$ cat config.mk
export PLATFORM = asap7
export DESIGN_NAME = xy_mesh_router
export DESIGN_NICKNAME = d
export VERILOG_FILES = /design/src/rtl/router_pkg.sv /design/src/rtl/flit_fifo.sv /design/src/rtl/xy_mesh_router.sv
export SDC_FILE = /design/constraint.sdc
export NUM_CORES = 1
export LEC_CHECK = 0
export ABC_AREA = 1
export BUFFER_PORTS_ARGS = -buffer_cell BUFx2_ASAP7_75t_R
export CORE_ASPECT_RATIO = 1.4
export CORE_MARGIN = 2
export CORE_UTILIZATION = 50
export CORNER = BC
export CTS_CLUSTER_SIZE = 40
export DETAILED_ROUTE_END_ITERATION = 7
export PLACE_DENSITY = 0.74
export SETUP_SLACK_MARGIN = 30.0
export SYNTH_ARGS = -nofsm -noshare
export SYNTH_HDL_FRONTEND = slang
export SYNTH_SLANG_ARGS = --single-unit
$ cat constraint.sdc
# times in ps, capacitances in fF
create_clock -name clk -period 810 [get_ports clk]
set_input_delay 40.5 -clock clk [delete_from_list [all_inputs] [get_ports clk]]
set_output_delay 40.5 -clock clk [all_outputs]
set_load 2 [all_outputs]
$ cat src/rtl/router_pkg.sv
// Shared definitions for the XY mesh router: port count, port indices and
// the dimension-ordered route function.
package router_pkg;

  localparam int NUM_PORTS  = 5;
  localparam int PORT_IDX_W = 3;

  typedef enum logic [PORT_IDX_W-1:0] {
    PORT_LOCAL = 3'd0,
    PORT_NORTH = 3'd1,
    PORT_EAST  = 3'd2,
    PORT_SOUTH = 3'd3,
    PORT_WEST  = 3'd4
  } port_e;

  // X is resolved first, then Y; a flit addressed to this node goes LOCAL.
  // Coordinates are passed zero-extended to 8 bits so any field width fits.
  function automatic port_e xy_route(input logic [7:0] dst_x,
                                     input logic [7:0] dst_y,
                                     input logic [7:0] src_x,
                                     input logic [7:0] src_y);
    if (dst_x > src_x)      return PORT_EAST;
    else if (dst_x < src_x) return PORT_WEST;
    else if (dst_y > src_y) return PORT_NORTH;
    else if (dst_y < src_y) return PORT_SOUTH;
    else                    return PORT_LOCAL;
  endfunction

endpackage

$ cat src/rtl/flit_fifo.sv
// Input flit FIFO with valid/ready on both sides. The head is presented
// combinationally so a flit written at one edge can be granted at the next.
module flit_fifo #(
  parameter int DATA_WIDTH = 32,
  parameter int FIFO_DEPTH = 4
) (
  input  logic                  clk,
  input  logic                  rst,
  input  logic                  push_valid,
  output logic                  push_ready,
  input  logic [DATA_WIDTH-1:0] push_data,
  output logic                  pop_valid,
  input  logic                  pop_ready,
  output logic [DATA_WIDTH-1:0] pop_data
);

  localparam int AW = $clog2(FIFO_DEPTH);

  logic [DATA_WIDTH-1:0] mem [FIFO_DEPTH];
  logic [AW:0]           wr_ptr_reg;
  logic [AW:0]           rd_ptr_reg;
  logic                  full;
  logic                  empty;
  logic                  push_fire;
  logic                  pop_fire;

  // The extra pointer MSB distinguishes full (MSBs differ) from empty.
  assign empty     = (wr_ptr_reg == rd_ptr_reg);
  assign full      = (wr_ptr_reg[AW] != rd_ptr_reg[AW]) &&
                     (wr_ptr_reg[AW-1:0] == rd_ptr_reg[AW-1:0]);
  assign push_ready = ~full & rst;
  assign push_fire  = push_valid & push_ready;
  assign pop_valid  = ~empty;
  assign pop_fire   = pop_ready & ~empty;
  assign pop_data   = mem[rd_ptr_reg[AW-1:0]];

  // Storage write; contents need no reset since the pointers define validity.
  always_ff @(posedge clk) begin
    if (push_fire) mem[wr_ptr_reg[AW-1:0]] <= push_data;
  end

  // Read and write pointers; reset empties the FIFO immediately.
  always_ff @(posedge clk or negedge rst) begin
    if (!rst) begin
      wr_ptr_reg <= '0;
      rd_ptr_reg <= '0;
    end else begin
      if (push_fire) wr_ptr_reg <= wr_ptr_reg + 1'b1;
      if (pop_fire)  rd_ptr_reg <= rd_ptr_reg + 1'b1;
    end
  end

endmodule

$ cat src/rtl/xy_mesh_router.sv
// Five-port XY mesh router for single-flit packets. Each enabled input has a
// FIFO; heads are routed X-then-Y, arbitrated round-robin per output and held
// in a one-entry output register. Flits routed to a disabled port are dropped
// and counted in a saturating counter.
module xy_mesh_router
  import router_pkg::*;
#(
  parameter int                   DATA_WIDTH = 32,
  parameter int                   X_BITS     = 2,
  parameter int                   Y_BITS     = 2,
  parameter int                   SRC_X      = 0,
  parameter int                   SRC_Y      = 0,
  parameter int                   FIFO_DEPTH = 4,
  parameter logic [NUM_PORTS-1:0] PORT_EN    = 5'b11111
) (
  input  logic                            clk,
  input  logic                            rst,
  input  logic [NUM_PORTS-1:0]            in_valid,
  output logic [NUM_PORTS-1:0]            in_ready,
  input  logic [NUM_PORTS*DATA_WIDTH-1:0] in_data,
  output logic [NUM_PORTS-1:0]            out_valid,
  input  logic [NUM_PORTS-1:0]            out_ready,
  output logic [NUM_PORTS*DATA_WIDTH-1:0] out_data,
  output logic [7:0]                      drop_count
);

  logic [NUM_PORTS-1:0]                       head_valid;
  logic [NUM_PORTS-1:0][DATA_WIDTH-1:0]       head_data;
  logic [NUM_PORTS-1:0][PORT_IDX_W-1:0]       head_route;
  logic [NUM_PORTS-1:0]                       drop;
  logic [NUM_PORTS-1:0]                       pop;
  // grant[o][i]: output o takes the head of input i this cycle.
  logic [NUM_PORTS-1:0][NUM_PORTS-1:0]        grant;
  logic [2:0]                                 drop_sum;
  logic [8:0]                                 drop_total;
  logic [7:0]                                 drop_count_reg;

  // ------------------------------------------------------------------
  // Input side: one FIFO per enabled port plus route computation.
  // ------------------------------------------------------------------
  for (genvar gi = 0; gi < NUM_PORTS; gi++) begin : g_in
    if (PORT_EN[gi]) begin : g_on
      logic  push_ready;
      port_e route;

      flit_fifo #(
        .DATA_WIDTH(DATA_WIDTH),
        .FIFO_DEPTH(FIFO_DEPTH)
      ) u_fifo (
        .clk       (clk),
        .rst       (rst),
        .push_valid(in_valid[gi]),
        .push_ready(push_ready),
        .push_data (in_data[gi*DATA_WIDTH +: DATA_WIDTH]),
        .pop_valid (head_valid[gi]),
        .pop_ready (pop[gi]),
        .pop_data  (head_data[gi])
      );

      assign route = xy_route(8'(head_data[gi][DATA_WIDTH-1 -: X_BITS]),
                              8'(head_data[gi][DATA_WIDTH-1-X_BITS -: Y_BITS]),
                              8'(SRC_X), 8'(SRC_Y));
      assign in_ready[gi]   = push_ready;
      assign head_route[gi] = route;
    end else begin : g_off
      assign in_ready[gi]   = 1'b0;
      assign head_valid[gi] = 1'b0;
      assign head_data[gi]  = '0;
      assign head_route[gi] = PORT_LOCAL;
    end

    logic granted_any;

    // A head leaves its FIFO when any output grants it or it is dropped.
    always_comb begin
      granted_any = 1'b0;
      for (int o = 0; o < NUM_PORTS; o++) granted_any = granted_any | grant[o][gi];
    end

    assign drop[gi] = head_valid[gi] & ~PORT_EN[head_route[gi]];
    assign pop[gi]  = drop[gi] | granted_any;
  end

  // ------------------------------------------------------------------
  // Output side: round-robin arbiter and one-entry register per port.
  // ------------------------------------------------------------------
  for (genvar go = 0; go < NUM_PORTS; go++) begin : g_out
    if (PORT_EN[go]) begin : g_on
      logic [NUM_PORTS-1:0]  req;
      logic [NUM_PORTS-1:0]  gnt;
      logic [2:0]            rr_ptr_reg;
      logic [2:0]            win;
      logic [3:0]            idx;
      logic                  found;
      logic                  can_load;
      logic                  out_valid_reg;
      logic [DATA_WIDTH-1:0] out_data_reg;

      // Collect heads whose route targets this output.
      always_comb begin
        req = '0;
        for (int i = 0; i < NUM_PORTS; i++)
          req[i] = head_valid[i] & ~drop[i] & (head_route[i] == 3'(go));
      end

      assign can_load = ~out_valid_reg | out_ready[go];

      // Pick the first requester at or after the pointer, wrapping mod 5.
      always_comb begin
        gnt   = '0;
        win   = '0;
        found = 1'b0;
        idx   = '0;
        for (int k = 0; k < NUM_PORTS; k++) begin
          idx = 4'(rr_ptr_reg) + 4'(k);
          if (idx >= 4'(NUM_PORTS)) idx = idx - 4'(NUM_PORTS);
          if (!found && can_load && req[idx[2:0]]) begin
            gnt[idx[2:0]] = 1'b1;
            win           = idx[2:0];
            found         = 1'b1;
          end
        end
      end

      assign grant[go] = gnt;

      // Load on grant, clear on drain, otherwise hold; pointer moves only on grant.
      always_ff @(posedge clk or negedge rst) begin
        if (!rst) begin
          out_valid_reg <= 1'b0;
          out_data_reg  <= '0;
          rr_ptr_reg    <= '0;
        end else if (found) begin
          out_valid_reg <= 1'b1;
          out_data_reg  <= head_data[win];
          rr_ptr_reg    <= (win == 3'(NUM_PORTS-1)) ? 3'd0 : win + 3'd1;
        end else if (out_ready[go]) begin
          out_valid_reg <= 1'b0;
        end
      end

      assign out_valid[go]                          = out_valid_reg;
      assign out_data[go*DATA_WIDTH +: DATA_WIDTH]  = out_data_reg;
    end else begin : g_off
      assign grant[go]                              = '0;
      assign out_valid[go]                          = 1'b0;
      assign out_data[go*DATA_WIDTH +: DATA_WIDTH]  = '0;
    end
  end

  // ------------------------------------------------------------------
  // Drop counter: all drops of a cycle are summed, then saturated at 255.
  // ------------------------------------------------------------------
  always_comb begin
    drop_sum = '0;
    for (int i = 0; i < NUM_PORTS; i++) drop_sum = drop_sum + 3'(drop[i]);
  end

  assign drop_total = {1'b0, drop_count_reg} + 9'(drop_sum);

  // Saturating accumulation of dropped flits.
  always_ff @(posedge clk or negedge rst) begin
    if (!rst)                drop_count_reg <= '0;
    else if (drop_total[8])  drop_count_reg <= 8'hFF;
    else                     drop_count_reg <= drop_total[7:0];
  end

  assign drop_count = drop_count_reg;

endmodule
==> impl_metrics.env <==
export IMPL_status="completed"
export IMPL_post_route_cells_drive_above_1_share=0.245
export IMPL_slew_headroom=0.107
export IMPL_grt_pass1_vias=41266
export IMPL_critical_path_class="reg -> reg"
export IMPL_critPathCapture="g_out[0].g_on.out_data_reg[26]"
export IMPL_yosysUniqueCellTypes=47
export IMPL_cts_buffers=39
export IMPL_fin_crit_ps=737
export IMPL_largest_reg_flops=640
export IMPL_cts_max_level=2
export IMPL_die_y_um=46.2
export IMPL_crit_start="g_in[2].g_on.u_fifo.rd_ptr_reg[0]"
export IMPL_worstReg2RegStart="g_in[2].g_on.u_fifo.rd_ptr_reg[0]"
export IMPL_antenna_cells=0
export IMPL_critPathLaunchType="register"
export IMPL_layout_commonest_cell="BUFx2"
export IMPL_clk_latency_ps=80
export IMPL_critPathCaptureType="register"
export IMPL_hold_path_class="in -> reg"
export IMPL_syn_cell_area_um2=637
export IMPL_grt_first_pass_wirelength_um=24300
export IMPL_ioPinCount=350
export IMPL_area_growth_pct=11.1
export IMPL_fillers=6674
export IMPL_tightest_slew_ps=286
export IMPL_cts_sinks=778
export IMPL_wl_per_cell_um=2.64
export IMPL_synthCells=5190
export IMPL_die_area_mm2=0.00158
export IMPL_wirelength_um=16700
export IMPL_first_pass_iters=6
export IMPL_gr_usage_all_layers=0.122
export IMPL_ff2ff_path_depth=21
export IMPL_setup_tns_ps=0
export IMPL_die_width_um=34.2
export IMPL_required_ps=868
export IMPL_ys_seq_area_frac=0.375
export IMPL_place_hpwl_um=11800
export IMPL_period_share=0.910
export IMPL_core_area_mm2=0.00126
export IMPL_async_flop_share=0.177
export IMPL_fin_skew_ps=11.1
export IMPL_rsz0062_at_grt="no"
export IMPL_arrival_ps=795
export IMPL_dp_slack_ps=137
export IMPL_synth_seq_cells=778
export IMPL_mostFrequentLayoutCells="BUFx2, INVx1, NAND2x1, DFFHQNx1, NOR2x1"
export IMPL_setup_slack_ps=73.0
export IMPL_nets=6072
export IMPL_critPathMaxFanout=43
export IMPL_clk_pin_slew_ps=19
export IMPL_viasPerCell=7.42
export IMPL_drc=0
export IMPL_finalHoldViolCount=0
export IMPL_fmax_mhz=1360
export IMPL_grt_max_degree=67
export IMPL_gr_total_overflow=0
export IMPL_avgSynthCellArea_um2=0.123
export IMPL_yosys_most_used_dff="DFFHQNx1"
export IMPL_place_congestion=0.619
export IMPL_synth_warnings=1
export IMPL_drt_iter0_drc=959
export IMPL_postCtsSetupRepairBufs=0
export IMPL_port_buffers=273
export IMPL_clock_tree_buffer_depth=3
export IMPL_start_util=0.506
export IMPL_rows=155
export IMPL_max_cap_violations=0
export IMPL_cts_tree="done"
export IMPL_dr_total_vias=46881
export IMPL_rrSetupSlack_ps=73
export IMPL_drtAntennaViolNets=0
export IMPL_setup_viol=0
export IMPL_cts_root_buffer="BUFx8"
export IMPL_maxSlewViolCount=0
export IMPL_r2r_end="g_out[0].g_on.out_data_reg[26]"
[worst max-delay path, stage by stage, from the launching register on]
cell and delay, ps:
DFFASRHQNx1 40, BUFx3 42, INVx3 70, NOR2x1 20, OAI21x1 10, NAND2x1 27
NOR2x2 26, NAND3x2 27, NOR2x1 13, OAI21x1 12, NAND2x1 8, OAI21x1 30
INVx3 18, NOR3x2 21, NAND3x2 28, INVx4 25, NOR2x2 45, NOR2x2 79
INVx3 36, OAI21x1 19, OAI21x1 13, NAND2x1 10
[cells in the mapped netlist (6+ instances only)]
library cell,instances,area share
AOI22x1,9,0.0021
BUFx6f,13,0.0030
INVx3,6,0.00069
OA21x2,324,0.052
OR3x1,9,0.0012
NAND2x1,677,0.093
XOR2x2,24,0.0060
INVx1,683,0.047
NOR2x2,18,0.0041
DFFASRHQNx1,138,0.082
BUFx2,372,0.043
NAND2x2,11,0.0025
DFFHQNx1,640,0.29
INVx2,11,0.0010
XNOR2x2,11,0.0028
NOR3x1,52,0.013
OR2x2,7,0.00096
NOR2x1,610,0.084
AO21x1,580,0.080
AND2x2,78,0.011
NAND3x1,68,0.017
OAI21x1,345,0.063
AOI21x1,268,0.049
BUFx3,12,0.0016
AO221x1,140,0.032
AND3x1,43,0.0059
[what timing repair did]
| item | 4_1_cts | 5_1_grt |
|---|---|---|
| endpoints found under the hold margin | 681 | 0 |
| resized for setup | 0 | 0 |
| hold buffers | 557 | 0 |
[worst min path at each step]
stage / start / endpoint / depth (start not counted)
5_1_grt: in_data[132] / g_in[4].g_on.u_fifo.mem[3][4] / 5
3_3_place_gp: g_in[1].g_on.u_fifo.mem[0][31] / g_in[1].g_on.u_fifo.mem[0][31] / 2
6_report: in_data[6] / g_in[0].g_on.u_fifo.mem[2][6] / 4
4_1_cts: in_data[68] / g_in[2].g_on.u_fifo.mem[2][4] / 4
2_1_floorplan: rst / g_in[0].g_on.u_fifo.rd_ptr_reg[0] / 0
3_5_place_dp: g_in[4].g_on.u_fifo.mem[0][31] / g_in[4].g_on.u_fifo.mem[0][31] / 2
[cell families (layout without fill, tap and decap cells)]
group,count (synthesis),after routing,share of synthesized area
compound gates,1680,1680,0.281
simple gates,1587,1587,0.236
buf+inv,1105,1633,0.0974
flops,778,778,0.375
xor+xnor,38,38,0.00963
other cells,2,212,0.000137
[cell type report]
class                           instances  area, um2  area share
Tap cell                              388       11.3      0.0160
Inverter                              701       31.0      0.0439
Tie cell                              212       9.27      0.0131
Sequential cell                       778        239       0.338
Clock buffer                           57       14.6      0.0206
Timing Repair Buffer                  863       63.9      0.0903
Clock inverter                         12       2.17     0.00307
Multi-Input combinational cell       3305        336       0.475
[through the flow]
| stage | util | instance area [um2] | hold WS [ps] | cells |
|---|---|---|---|---|
| after CTS | 0.562 | 708 | 0.0174 | 6316 |
| after floorplan | - | 646 | 23.6 | 5400 |
| after global placement | 0.517 | 650 | 43.9 | 5690 |
| after detailed placement | 0.517 | 650 | 43.8 | 5690 |
| final | 0.562 | 708 | 4.12 | 6316 |
| after global routing | 0.562 | 708 | 1.12 | 6316 |
[layer usage]
metal  track usage  vias to the layer above  wire length, um
M4          0.0342                      311             2110
M2           0.276                    25692             5760
M1               -                    17864                -
M6        0.000391                        0                2
M5          0.0282                        2              591
M3           0.254                     3012             8210
M7       0.0000694                        -                0
Power is left out: the tool's default activity adds up to more than one toggle a clock period on the data nets, which glitch-free logic cannot reach.
